===== src/rtl/ccu_ctrl_snoop_dispatch.sv =====
// Snoop dispatch front-end: broadcasts AC snoops for one coherent read, reduces the CR
// responses and hands the request to the snoop unit (cache hit) or the memory path (miss).
package ccu_ctrl_snoop_dispatch_pkg;
    typedef struct packed {
        logic [31:0] addr;
        logic [3:0]  snoop;
        logic [2:0]  prot;
        logic [3:0]  id;
    } ar_chan_t;

    typedef struct packed {
        ar_chan_t ar;
    } mst_req_t;

    typedef struct packed {
        logic [31:0] addr;
        logic [3:0]  snoop;
        logic [2:0]  prot;
    } snoop_ac_t;

    typedef struct packed {
        logic [4:0] resp;
    } snoop_cr_t;

    typedef enum logic [1:0] {
        SU_OP_NONE    = 2'd0,
        READ_SNP_DATA = 2'd1
    } su_op_e;
endpackage

// Handshakes: a transfer happens on a cycle where valid and ready are both high; a valid,
// once raised, stays high with stable payload until that cycle, and ready may toggle freely.
module ccu_ctrl_snoop_dispatch #(
    parameter int unsigned NoMstPorts = 4,
    parameter type mst_req_t  = ccu_ctrl_snoop_dispatch_pkg::mst_req_t,
    parameter type snoop_ac_t = ccu_ctrl_snoop_dispatch_pkg::snoop_ac_t,
    parameter type snoop_cr_t = ccu_ctrl_snoop_dispatch_pkg::snoop_cr_t,
    localparam int unsigned MstIdxBits = (NoMstPorts > 1) ? $clog2(NoMstPorts) : 1
) (
    input  logic                                clk_i,
    input  logic                                rst_ni,
    input  mst_req_t                            req_i,
    input  logic [MstIdxBits-1:0]               initiator_i,
    input  logic                                req_valid_i,
    output logic                                req_ready_o,
    output snoop_ac_t [NoMstPorts-1:0]          ac_o,
    output logic [NoMstPorts-1:0]               ac_valid_o,
    input  logic [NoMstPorts-1:0]               ac_ready_i,
    input  snoop_cr_t [NoMstPorts-1:0]          cr_i,
    input  logic [NoMstPorts-1:0]               cr_valid_i,
    output logic [NoMstPorts-1:0]               cr_ready_o,
    output mst_req_t                            ccu_req_holder_o,
    output logic                                su_valid_o,
    input  logic                                su_ready_i,
    output ccu_ctrl_snoop_dispatch_pkg::su_op_e su_op_o,
    output logic                                shared_o,
    output logic                                dirty_o,
    output logic [NoMstPorts-1:0]               data_available_o,
    output logic [MstIdxBits-1:0]               first_responder_o,
    output logic                                mem_valid_o,
    input  logic                                mem_ready_i,
    output logic [2:0]                          dbg_state_o
);

    typedef enum logic [2:0] {
        IDLE         = 3'd0,
        SEND_AC      = 3'd1,
        WAIT_CR      = 3'd2,
        DISPATCH_SU  = 3'd3,
        DISPATCH_MEM = 3'd4
    } state_e;

    state_e                  state_q;
    mst_req_t                req_q;
    logic [NoMstPorts-1:0]   target_q, ac_done_q, cr_done_q, data_q;
    logic                    shared_q, dirty_q;
    logic [MstIdxBits-1:0]   first_q;

    logic [NoMstPorts-1:0]   target_d, ac_done_d, cr_done_d, data_d, cr_hs;
    logic                    shared_d, dirty_d;
    logic [MstIdxBits-1:0]   first_d;
    logic [NoMstPorts-1:0]   unused_cr_bits;

    always_comb begin
        ac_valid_o = '0;
        cr_ready_o = '0;
        if (state_q == SEND_AC) begin
            ac_valid_o = target_q & ~ac_done_q;
        end
        // A CR is only taken once the AC for that port has been registered as sent.
        if (state_q == SEND_AC || state_q == WAIT_CR) begin
            cr_ready_o = ac_done_q & ~cr_done_q;
        end
    end

    always_comb begin
        cr_hs     = cr_ready_o & cr_valid_i;
        ac_done_d = ac_done_q | (ac_valid_o & ac_ready_i);
        cr_done_d = cr_done_q | cr_hs;
        data_d    = data_q;
        shared_d  = shared_q;
        dirty_d   = dirty_q;
        target_d  = '0;
        first_d   = '0;
        unused_cr_bits = '0;
        for (int i = 0; i < NoMstPorts; i++) begin
            target_d[i]       = (MstIdxBits'(i) != initiator_i);
            unused_cr_bits[i] = cr_i[i].resp[4];
            if (cr_hs[i]) begin
                // An errored response never counts as a data source.
                data_d[i] = cr_i[i].resp[0] & ~cr_i[i].resp[1];
                shared_d  = shared_d | cr_i[i].resp[3];
                dirty_d   = dirty_d | cr_i[i].resp[2];
            end
        end
        for (int i = NoMstPorts - 1; i >= 0; i--) begin
            if (data_d[i]) begin
                first_d = MstIdxBits'(i);
            end
        end
    end

    always_ff @(posedge clk_i or negedge rst_ni) begin
        if (!rst_ni) begin
            state_q   <= IDLE;
            req_q     <= '0;
            target_q  <= '0;
            ac_done_q <= '0;
            cr_done_q <= '0;
            data_q    <= '0;
            shared_q  <= 1'b0;
            dirty_q   <= 1'b0;
            first_q   <= '0;
        end else begin
            case (state_q)
                IDLE: begin
                    if (req_valid_i) begin
                        req_q     <= req_i;
                        target_q  <= target_d;
                        ac_done_q <= '0;
                        cr_done_q <= '0;
                        data_q    <= '0;
                        shared_q  <= 1'b0;
                        dirty_q   <= 1'b0;
                        first_q   <= '0;
                        state_q   <= (target_d == '0) ? DISPATCH_MEM : SEND_AC;
                    end
                end
                SEND_AC: begin
                    ac_done_q <= ac_done_d;
                    cr_done_q <= cr_done_d;
                    data_q    <= data_d;
                    shared_q  <= shared_d;
                    dirty_q   <= dirty_d;
                    if ((ac_done_d & target_q) == target_q) begin
                        state_q <= WAIT_CR;
                    end
                end
                WAIT_CR: begin
                    cr_done_q <= cr_done_d;
                    data_q    <= data_d;
                    shared_q  <= shared_d;
                    dirty_q   <= dirty_d;
                    if (cr_done_d == target_q) begin
                        first_q <= first_d;
                        state_q <= (|data_d) ? DISPATCH_SU : DISPATCH_MEM;
                    end
                end
                DISPATCH_SU: begin
                    if (su_ready_i) begin
                        state_q <= IDLE;
                    end
                end
                DISPATCH_MEM: begin
                    if (mem_ready_i) begin
                        state_q <= IDLE;
                    end
                end
                default: state_q <= IDLE;
            endcase
        end
    end

    always_comb begin
        for (int i = 0; i < NoMstPorts; i++) begin
            ac_o[i]       = '0;
            ac_o[i].addr  = req_q.ar.addr;
            ac_o[i].snoop = req_q.ar.snoop;
            ac_o[i].prot  = req_q.ar.prot;
        end
    end

    assign req_ready_o       = (state_q == IDLE);
    assign su_valid_o        = (state_q == DISPATCH_SU);
    assign mem_valid_o       = (state_q == DISPATCH_MEM);
    assign su_op_o           = su_valid_o ? ccu_ctrl_snoop_dispatch_pkg::READ_SNP_DATA
                                          : ccu_ctrl_snoop_dispatch_pkg::SU_OP_NONE;
    assign shared_o          = su_valid_o & shared_q;
    assign dirty_o           = su_valid_o & dirty_q;
    assign data_available_o  = su_valid_o ? data_q : '0;
    assign first_responder_o = su_valid_o ? first_q : '0;
    assign ccu_req_holder_o  = req_q;
    assign dbg_state_o       = state_q;

endmodule


===== config.mk =====
export PLATFORM = asap7
export DESIGN_NAME = ccu_ctrl_snoop_dispatch
export DESIGN_NICKNAME = d
export VERILOG_FILES = /design/src/rtl/ccu_ctrl_snoop_dispatch.sv
export SDC_FILE = /design/constraint.sdc
export NUM_CORES = 1
export LEC_CHECK = 0
export BUFFER_PORTS_ARGS = -buffer_cell BUFx2_ASAP7_75t_R
export CAP_MARGIN = 20
export CORE_MARGIN = 1.2
export CORE_UTILIZATION = 46
export CORNER = BC
export CTS_BUF_LIST = BUFx8_ASAP7_75t_R
export DETAILED_ROUTE_END_ITERATION = 8
export GPL_TIMING_DRIVEN = 0
export PLACE_DENSITY = 0.84
export SETUP_SLACK_MARGIN = 10.0
export SLEW_MARGIN = 0
export SYNTH_ARGS = -nofsm -noshare
export SYNTH_HDL_FRONTEND = slang
export SYNTH_SLANG_ARGS = --single-unit

===== constraint.sdc =====
# times in ps, capacitances in fF
create_clock -name clk_i -period 280 [get_ports clk_i]
set_clock_uncertainty 10 [all_clocks]
set_input_delay 28 -clock clk_i [delete_from_list [all_inputs] [get_ports clk_i]]
set_output_delay 28 -clock clk_i [all_outputs]
set_load 0.5 [all_outputs]

===== asap7_excerpts/config.mk =====
# Excerpt of asap7/config.mk
# The design's config.mk overrides what is set with ?=.
export DONT_USE_CELLS          = *x1p*_ASAP7* *xp*_ASAP7*
export DONT_USE_CELLS          += SDF* ICG*
export IO_PLACER_H             ?= M4
export IO_PLACER_V             ?= M5
export MIN_ROUTING_LAYER       ?= M2
export MIN_CLK_ROUTING_LAYER   ?= M4
export MAX_ROUTING_LAYER       ?= M7

===== asap7_excerpts/tech.lef =====
# Excerpt of asap7/lef/asap7_tech_1x_201209.lef
LAYER M1
  TYPE ROUTING ;
  DIRECTION VERTICAL ;
  PITCH 0.036 ;
  WIDTH 0.018 ;
END M1
LAYER M2
  TYPE ROUTING ;
  DIRECTION HORIZONTAL ;
  WIDTH 0.018 ;
  PITCH 0.045 0.036 ;
END M2
LAYER M3
  TYPE ROUTING ;
  DIRECTION VERTICAL ;
  PITCH 0.036 ;
  WIDTH 0.018 ;
END M3
LAYER M4
  TYPE ROUTING ;
  DIRECTION HORIZONTAL ;
  PITCH 0.048 ;
  WIDTH 0.024 ;
END M4
LAYER M5
  TYPE ROUTING ;
  DIRECTION VERTICAL ;
  PITCH 0.048 ;
  WIDTH 0.024 ;
END M5
LAYER M6
  TYPE ROUTING ;
  DIRECTION HORIZONTAL ;
  PITCH 0.064 ;
  WIDTH 0.032 ;
END M6
LAYER M7
  TYPE ROUTING ;
  DIRECTION VERTICAL ;
  PITCH 0.064 ;
  WIDTH 0.032 ;
  TYPE ROUTING ;
  DIRECTION VERTICAL ;
END M7
# Excerpt of asap7/lef/asap7sc7p5t_28_R_1x_220121a.lef
SITE asap7sc7p5t
  CLASS CORE ;
  SIZE 0.054 BY 0.270 ;
END asap7sc7p5t

===== asap7_excerpts/setRC.tcl =====
# Excerpt of asap7/setRC.tcl
# kohm/um and fF/um, for estimates until the routed wires are extracted.
set_layer_rc -layer M2 -resistance 4.62311E-02 -capacitance 1.84542E-01
set_layer_rc -layer M3 -resistance 3.63251E-02 -capacitance 1.53955E-01
set_layer_rc -layer M4 -resistance 2.03083E-02 -capacitance 1.89434E-01
set_layer_rc -layer M5 -resistance 1.93005E-02 -capacitance 1.71593E-01
set_layer_rc -layer M6 -resistance 1.18619E-02 -capacitance 1.76146E-01
set_layer_rc -layer M7 -resistance 1.25311E-02 -capacitance 1.47030E-01
set_wire_rc -signal -resistance 3.23151E-02 -capacitance 1.73323E-01
set_wire_rc -clock -resistance 5.13971E-02 -capacitance 1.44549E-01

===== asap7_excerpts/cells.lib =====
/* An excerpt, not the whole library; the values are those that the flow read. It holds, for a
   selection of cell families, the type with the most instances after synthesis. Some cells of the
   worst setup path after layout are included. Some of that path's arcs have their delay table, with
   only the index points near the path's slews and loads. Further tables are examples, with their
   first few index points only. Units and nominal conditions, the same in each file, are given once.
   Everything else is left out. */
/* asap7/lib/NLDM/asap7sc7p5t_INVBUF_RVT_FF_nldm_220122.lib.gz */
library (asap7sc7p5t_INVBUF_RVT_FF_nldm_211120) {
  delay_model : table_lookup;
  capacitive_load_unit (1,ff);
  leakage_power_unit : "1pW";
  time_unit : "1ps";
  voltage_unit : "1V";
  nom_temperature : 0;
  nom_voltage : 0.77;
  operating_conditions (PVT_0P77V_0C) {
    process : 1;
    temperature : 0;
    voltage : 0.77;
  }
  lu_table_template (delay_template_7x7_x1) {
    variable_1 : input_net_transition;
    variable_2 : total_output_net_capacitance;
  }
  cell (BUFx2_ASAP7_75t_R) {
    area : 0.0729;
    leakage_power () {
      value : 86.9786;
    }
    pin (Y) {
      direction : output;
      function : "A";
      timing () {
        related_pin : "A";
        timing_sense : positive_unate;
        timing_type : combinational;
        cell_fall (delay_template_7x7_x1) {
          index_1 ("5, 10, 20, 40");
          index_2 ("1.44, 2.88, 5.76, 11.52, 23.04");
          values ( \
            "13.3951, 15.6055, 19.421, 26.363, 39.8217", \
            "15.033, 17.2451, 21.0313, 27.9712, 41.4448", \
            "18.1586, 20.3794, 24.1683, 31.066, 44.5322", \
            "22.9131, 25.2633, 29.1814, 36.1697, 49.6531" \
          );
        }
      }
    }
    pin (A) {
      direction : input;
      capacitance : 0.577042;
    }
  }
  cell (INVx1_ASAP7_75t_R) {
    area : 0.04374;
    leakage_power () {
      value : 32.6162;
    }
    pin (Y) {
      direction : output;
      function : "!A";
      timing () {
        related_pin : "A";
        timing_sense : negative_unate;
        timing_type : combinational;
        cell_fall (delay_template_7x7_x1) {
          index_1 ("10, 20, 40, 80");
          index_2 ("0.72, 1.44");
          values ( \
            "5.91043, 7.93671", \
            "7.4414, 10.1602", \
            "9.35102, 13.0167", \
            "11.6061, 16.525" \
          );
        }
      }
    }
    pin (A) {
      direction : input;
      capacitance : 0.683716;
    }
  }
}
/* asap7/lib/NLDM/asap7sc7p5t_SIMPLE_RVT_FF_nldm_211120.lib.gz */
library (asap7sc7p5t_SIMPLE_RVT_FF_nldm_250407) {
  lu_table_template (delay_template_7x7) {
    variable_1 : input_net_transition;
    variable_2 : total_output_net_capacitance;
  }
  cell (AND2x2_ASAP7_75t_R) {
    area : 0.08748;
    pin (Y) {
      direction : output;
      function : "(A * B)";
      timing () {
        related_pin : "B";
        timing_sense : positive_unate;
        timing_type : combinational;
        cell_fall (delay_template_7x7) {
          index_1 ("10, 20");
          index_2 ("1.44, 2.88");
          values ( \
            "15.5715, 17.8149", \
            "18.7696, 20.9977" \
          );
        }
      }
    }
    pin (A) {
      direction : input;
      capacitance : 0.565527;
    }
    pin (B) {
      direction : input;
      capacitance : 0.577011;
    }
  }
  cell (NAND2x1_ASAP7_75t_R) {
    area : 0.08748;
    pin (Y) {
      direction : output;
      function : "(!A) + (!B)";
      timing () {
        related_pin : "B";
        timing_sense : negative_unate;
        timing_type : combinational;
        cell_rise (delay_template_7x7) {
          index_1 ("5, 10");
          index_2 ("1.44, 2.88, 5.76");
          values ( \
            "8.31209, 12.2772, 19.9626", \
            "9.91639, 13.8902, 21.6295" \
          );
        }
      }
    }
    pin (A) {
      direction : input;
      capacitance : 1.07898;
    }
    pin (B) {
      direction : input;
      capacitance : 1.08055;
    }
  }
}
/* asap7/lib/NLDM/asap7sc7p5t_SEQ_RVT_FF_nldm_220123.lib */
library (asap7sc7p5t_SEQ_RVT_FF_nldm_220123) {
  lu_table_template (delay_template_7x7) {
    variable_1 : input_net_transition;
    variable_2 : total_output_net_capacitance;
  }
  power_lut_template (passive_power_template_7x1) {
    variable_1 : input_transition_time;
  }
  cell (DFFASRHQNx1_ASAP7_75t_R) {
    area : 0.37908;
    leakage_power () {
      value : 190.671;
    }
    pin (QN) {
      direction : output;
      function : "IQN";
      timing () {
        related_pin : "CLK";
        timing_sense : non_unate;
        timing_type : rising_edge;
        cell_fall (delay_template_7x7) {
          index_1 ("10, 20");
          index_2 ("0.72, 1.44, 2.88, 5.76");
          values ( \
            "38.0546, 41.9779, 48.2945, 57.9249", \
            "40.8568, 44.7739, 51.0991, 60.73" \
          );
        }
      }
    }
    pin (CLK) {
      direction : input;
      capacitance : 0.503152;
      internal_power () {
        when : "(!D * !RESETN * !SETN * !QN)";
        rise_power (passive_power_template_7x1) {
          index_1 ("5, 10");
          values ( \
            "0.3345, 0.32966" \
          );
        }
      }
    }
    pin (D) {
      direction : input;
      capacitance : 0.623429;
    }
    pin (RESETN) {
      direction : input;
      capacitance : 0.802909;
    }
    pin (SETN) {
      direction : input;
      capacitance : 1.16446;
    }
    ff (IQN,IQNN) {
      clear : "!SETN";
      clocked_on : "CLK";
      next_state : "!D";
      preset : "!RESETN";
    }
  }
}

The excerpt's cells in the synthesized netlist
{"lib_cell": "BUFx2", "n": 177, "total_area_um2": 12.903}
{"lib_cell": "INVx1", "n": 81, "total_area_um2": 3.543}
{"lib_cell": "DFFASRHQNx1", "n": 66, "total_area_um2": 25.019}
{"lib_cell": "NAND2x1", "n": 8, "total_area_um2": 0.700}
{"lib_cell": "AND2x2", "n": 5, "total_area_um2": 0.437}
{"lib_cell": "other types (29)", "n": 186, "total_area_um2": 18.502}
{"lib_cell": "total", "n": 523, "total_area_um2": 61.105}

Slew, load and delay along the final worst setup path
Loads are pin plus wire capacitance. Wire resistance can move a delay away from a plain table lookup.
{"block": "layout_launch", "path_kind": "register to output", "launch_clock_arrival_ps": 40.5}
{"lib_cell": "DFFASRHQNx1", "pins": "CLK->QN", "edges": "rise->fall", "wire_delay_in_ps": 0.0, "input_slew_ps": 11.7, "fanout": 2, "load_cap_fF": 2.43, "arc_delay_ps": 46.7, "out_arrival_ps": 87.2}
{"lib_cell": "BUFx3", "pins": "A->Y", "edges": "fall->fall", "wire_delay_in_ps": 0.1, "input_slew_ps": 24.9, "fanout": 10, "load_cap_fF": 8.95, "arc_delay_ps": 24.6, "out_arrival_ps": 112.0}
{"lib_cell": "AND2x2", "pins": "B->Y", "edges": "fall->fall", "wire_delay_in_ps": 0.8, "input_slew_ps": 19.6, "fanout": 3, "load_cap_fF": 2.45, "arc_delay_ps": 20.1, "out_arrival_ps": 133.0}
{"lib_cell": "NAND2x1", "pins": "B->Y", "edges": "fall->rise", "wire_delay_in_ps": 0.1, "input_slew_ps": 9.9, "fanout": 3, "load_cap_fF": 2.29, "arc_delay_ps": 12.1, "out_arrival_ps": 145.2}
{"lib_cell": "INVx1", "pins": "A->Y", "edges": "rise->fall", "wire_delay_in_ps": 0.3, "input_slew_ps": 22.3, "fanout": 2, "load_cap_fF": 1.38, "arc_delay_ps": 10.2, "out_arrival_ps": 155.7}
{"lib_cell": "BUFx2", "pins": "A->Y", "edges": "fall->fall", "wire_delay_in_ps": 0.1, "input_slew_ps": 12.4, "fanout": 10, "load_cap_fF": 8.88, "arc_delay_ps": 24.4, "out_arrival_ps": 180.2}
{"lib_cell": "BUFx3", "pins": "A->Y", "edges": "fall->fall", "wire_delay_in_ps": 1.6, "input_slew_ps": 27.6, "fanout": 10, "load_cap_fF": 7.63, "arc_delay_ps": 24.3, "out_arrival_ps": 206.1}
{"lib_cell": "BUFx2", "pins": "A->Y", "edges": "fall->fall", "wire_delay_in_ps": 0.9, "input_slew_ps": 17.3, "fanout": 1, "load_cap_fF": 0.79, "arc_delay_ps": 16.3, "out_arrival_ps": 223.3}
{"block": "layout_path_end", "t_arrival_ps": 223.4, "t_required_ps": 242.0, "setup_slack_ps": 18.6}

==> summary.md <==
| Metric | Value |
|---|---|
| Run status | completed |
| Largest net degree at the start of global routing | 67 |
| Worst slew pin tran | 232 ps |
| Die ar. | 194 um2 |
| Final Max Tran Viols | 0 |
| Gr usage total | 0.109 |
| Setup TNS | 0 ps |
| Remaining antenna violation count | 0 |
| PwrDens | 32200 nW/um2 |
| Drt pass-1 iters | 4 |
| CTS Buffer Depth | 2 |
| Syn avg cell area | 0.117 um2 |
| Area Growth Syn to Fin | 53.0% |
| Fraction of registers with async set/reset | 1.00 |
| Final min period | 261 ps |
| Most frequent cells in the layout | BUFx2, INVx1, DFFASRHQNx1, TIEHIx1, AND3x1 |
| Total gr overflow | 0 |
| Dominant synthesized flop cell | DFFASRHQNx1 |
| Synth cell types | 34 |
| Fmax | 3830 MHz |
| FILL cells | 725 |
| Final Hold Viols | 0 |
| Share of cells above drive strength 1 | 0.601 |
| Post-CTS Setup Repair Bufs | 0 |
| Tightest Hold Check Type | input pin to flip-flop |
| Die width | 13.9 um |
| Worst slew margin | 0.275 |
| Post-synthesis xor/xnor area fraction | 0.00573 |
| Worst path buffer plus inverter count | 5 |
| WP data required | 242 ps |
| DR iter-0 viols | 106 |
| Clk root buf | BUFx8 |
| Final #Nets | approximately 1000 |
| Final GP Congestion | 0.536 |
| Adder-Cell Fraction of Synth Area | 0 |
| Worst setup EP type | output port |
| Register area | 25.0 um2 |
| CTS H-tree lvls | 3 |
| Crit-path max cell delay | approximately 47 ps |
| CP max stage cell | DFFASRHQNx1 |
| Via Count | 6024 |
| Worst-path cell chain | BUFx3, AND2x2, NAND2x1, INVx1, BUFx2, BUFx3, BUFx2 |
| CTS clk-pin slew, worst paths | 12 ps |
| Vias per cell | 5.84 |
| Commonest non-fill, non-tap cell in the layout | BUFx2 |
| Multi-input logic area | 19.3 um2 |
| Synth Warn # | 1 |
| Tcrit/Tclk final | 0.933 |
| IO buf count | 295 |
| First-pass GRT wire length | 2.72 mm |
| Kind of critical path | flip-flop to output port |
| Core area | 130 um2 |
| Max_cap viols | 0 |
| Skew-Pair Late Insertion Delay | 41 ps |
| Synth Register Bits | 66 |
| CP Max Fanout | 10 |
| CTS Buf Count | 9 |
| Syn Inst Count | 523 |
| Number of placement rows | between 40 and 50 |
| Crit path max-delay family | buffers and inverters |
| Routed WL per cell | 1.73 um |
| ANT cells | 0 |
| Die Y | 13.9 um |
| DRC Markers | 0 |
| CTS sink cnt | 66 |
| RSZ-0062 raised after global routing | false |
| Crit path DAT | 223 ps |
| Register area share after synthesis | 0.409 |
| DP HPWL | ~1.4 mm |
| Largest family of logic cells by synthesized area | buffers and inverters |
| CP Launch Type | flip-flop |
| Starting Density | 0.471 |
| Post-synthesis compound-gate area fraction | 0.164 |
| I/O pin total | 301 |
| CTS tree | built |
| Number of global-route vias before repair | roughly 5500 |
| P_leak | 46.4 nW |
| Post-Synthesis Cell Area | 61.1 um2 |
| Simple logic cell fraction of the synthesized area | 0.146 |
| Total Wirelength | 1.78 mm |
| Hold_ws | roughly 1.3 ps |
| Peak supply drop | just over 10 mV |
| Final setup viols | 0 |
==> cell usage after synthesis (2+ instances only) <==
master / count / area share
DFFASRHQNx1: 66 / 0.41
BUFx2: 177 / 0.21
OR4x1: 4 / 0.0067
OAI22x1: 4 / 0.0095
AND3x1: 58 / 0.083
AND2x2: 5 / 0.0072
AO33x2: 3 / 0.0072
INVx1: 81 / 0.058
AO22x1: 2 / 0.0043
AO32x1: 9 / 0.017
AOI21x1: 3 / 0.0057
OAI21x1: 5 / 0.0095
OR3x1: 4 / 0.0057
OA21x2: 11 / 0.018
AND4x1: 3 / 0.0050
NAND2x1: 8 / 0.011
OA211x2: 5 / 0.0095
AND5x1: 3 / 0.0057
NOR2x1: 8 / 0.011
AO21x1: 46 / 0.066
AO221x1: 2 / 0.0048
AO21x2: 4 / 0.0067
==> kinds of logic (layout without fill, tap and decap cells) <==
kind of cell | after synthesis | count (layout)
simple gates | 96 | 96
other cells | 2 | 67
xor+xnor | 2 | 2
buf+inv | 261 | 620
compound gates | 96 | 96
flops | 66 | 66
==> final timing paths <==
check	start	to	slack (ps)	cells past startpoint
max reg2reg	dbg_state_o[1]$_DFFE_PN0P_	first_q[0]$_DFFE_PN0P_	21	8
max in group asynchronous	rst_ni	ccu_req_holder_o[0]$_DFFE_PN0P_	195	1
min	req_i[36]	ac_o[32]$_DFFE_PN0P_	1	3
max	dbg_state_o[0]$_DFFE_PN0P_	req_ready_o	19	7
min in group asynchronous	rst_ni	dbg_state_o[2]$_DFFE_PN0P_	11	1
min reg2reg	data_q[3]$_DFFE_PN0P_	data_q[3]$_DFFE_PN0P_	33	1
==> cell type report <==
type / instances / area share
Timing Repair Buffer: 344 / 0.268
Sequential cell: 66 / 0.268
Multi-Input combinational cell: 194 / 0.206
Buffer: 179 / 0.141
Inverter: 82 / 0.0385
Tie cell: 67 / 0.0313
Tap cell: 84 / 0.0262
Clock buffer: 9 / 0.0168
Clock inverter: 6 / 0.00452
==> through the flow <==
step	cell area, um2	std cells	power, W	utilization	setup WS, ps
after floorplan	63.9	588	0.00194	-	37.6
after global placement	87.9	967	0.00269	0.677	23.2
after detailed placement	87.9	967	0.00271	0.677	22.8
after CTS	93.4	1030	0.00302	0.719	14.7
after global routing	93.5	1031	0.00314	0.720	10.1
final	93.5	1031	0.00301	0.720	18.6
==> registers in the layout, indices dropped and copies added, names as in the netlist <==
| name | count |
|---|---|
| data_q | 4 |
| dirty_q | 1 |
| ccu_req_holder_o | 4 |
| target_q | 4 |
| cr_done_q | 4 |
| shared_q | 1 |
| ac_o | 39 |
| first_q | 2 |
| ac_done_q | 4 |
| dbg_state_o | 3 |
==> where the power goes <==
group	internal, W	leakage, nW	total [W]	switching [W]
Clock	0.000155	1.65	0.000292	0.000138
Sequential	0.000589	7.52	0.000679	0.0000897
Combinational	0.00117	37.3	0.00204	0.000864
==> layer usage <==
metal | vias up | track usage | routed length [um]
M7 | - | 0 | 0
M6 | 2 | 0 | 0
M5 | 2 | 0.0524 | 138
M4 | 169 | 0.0405 | 230
M3 | 520 | 0.207 | 807
M2 | 3017 | 0.236 | 606
M1 | 2314 | - | -
==> repair_timing <==
item,4_1_cts,5_1_grt
hold buffers,48,1
endpoints found under the setup margin,0,1
gates resized for setup,0,1
hold endpoints to repair,48,1
==> worst min-delay path, delay by kind of cell <==
family                 cells  cell delay, ps
buffers and inverters      1              11
AO/OA/AOI/OAI              1              13
AND/OR/NAND/NOR            1              11
Note: power is estimated with default switching activity, not from simulation.
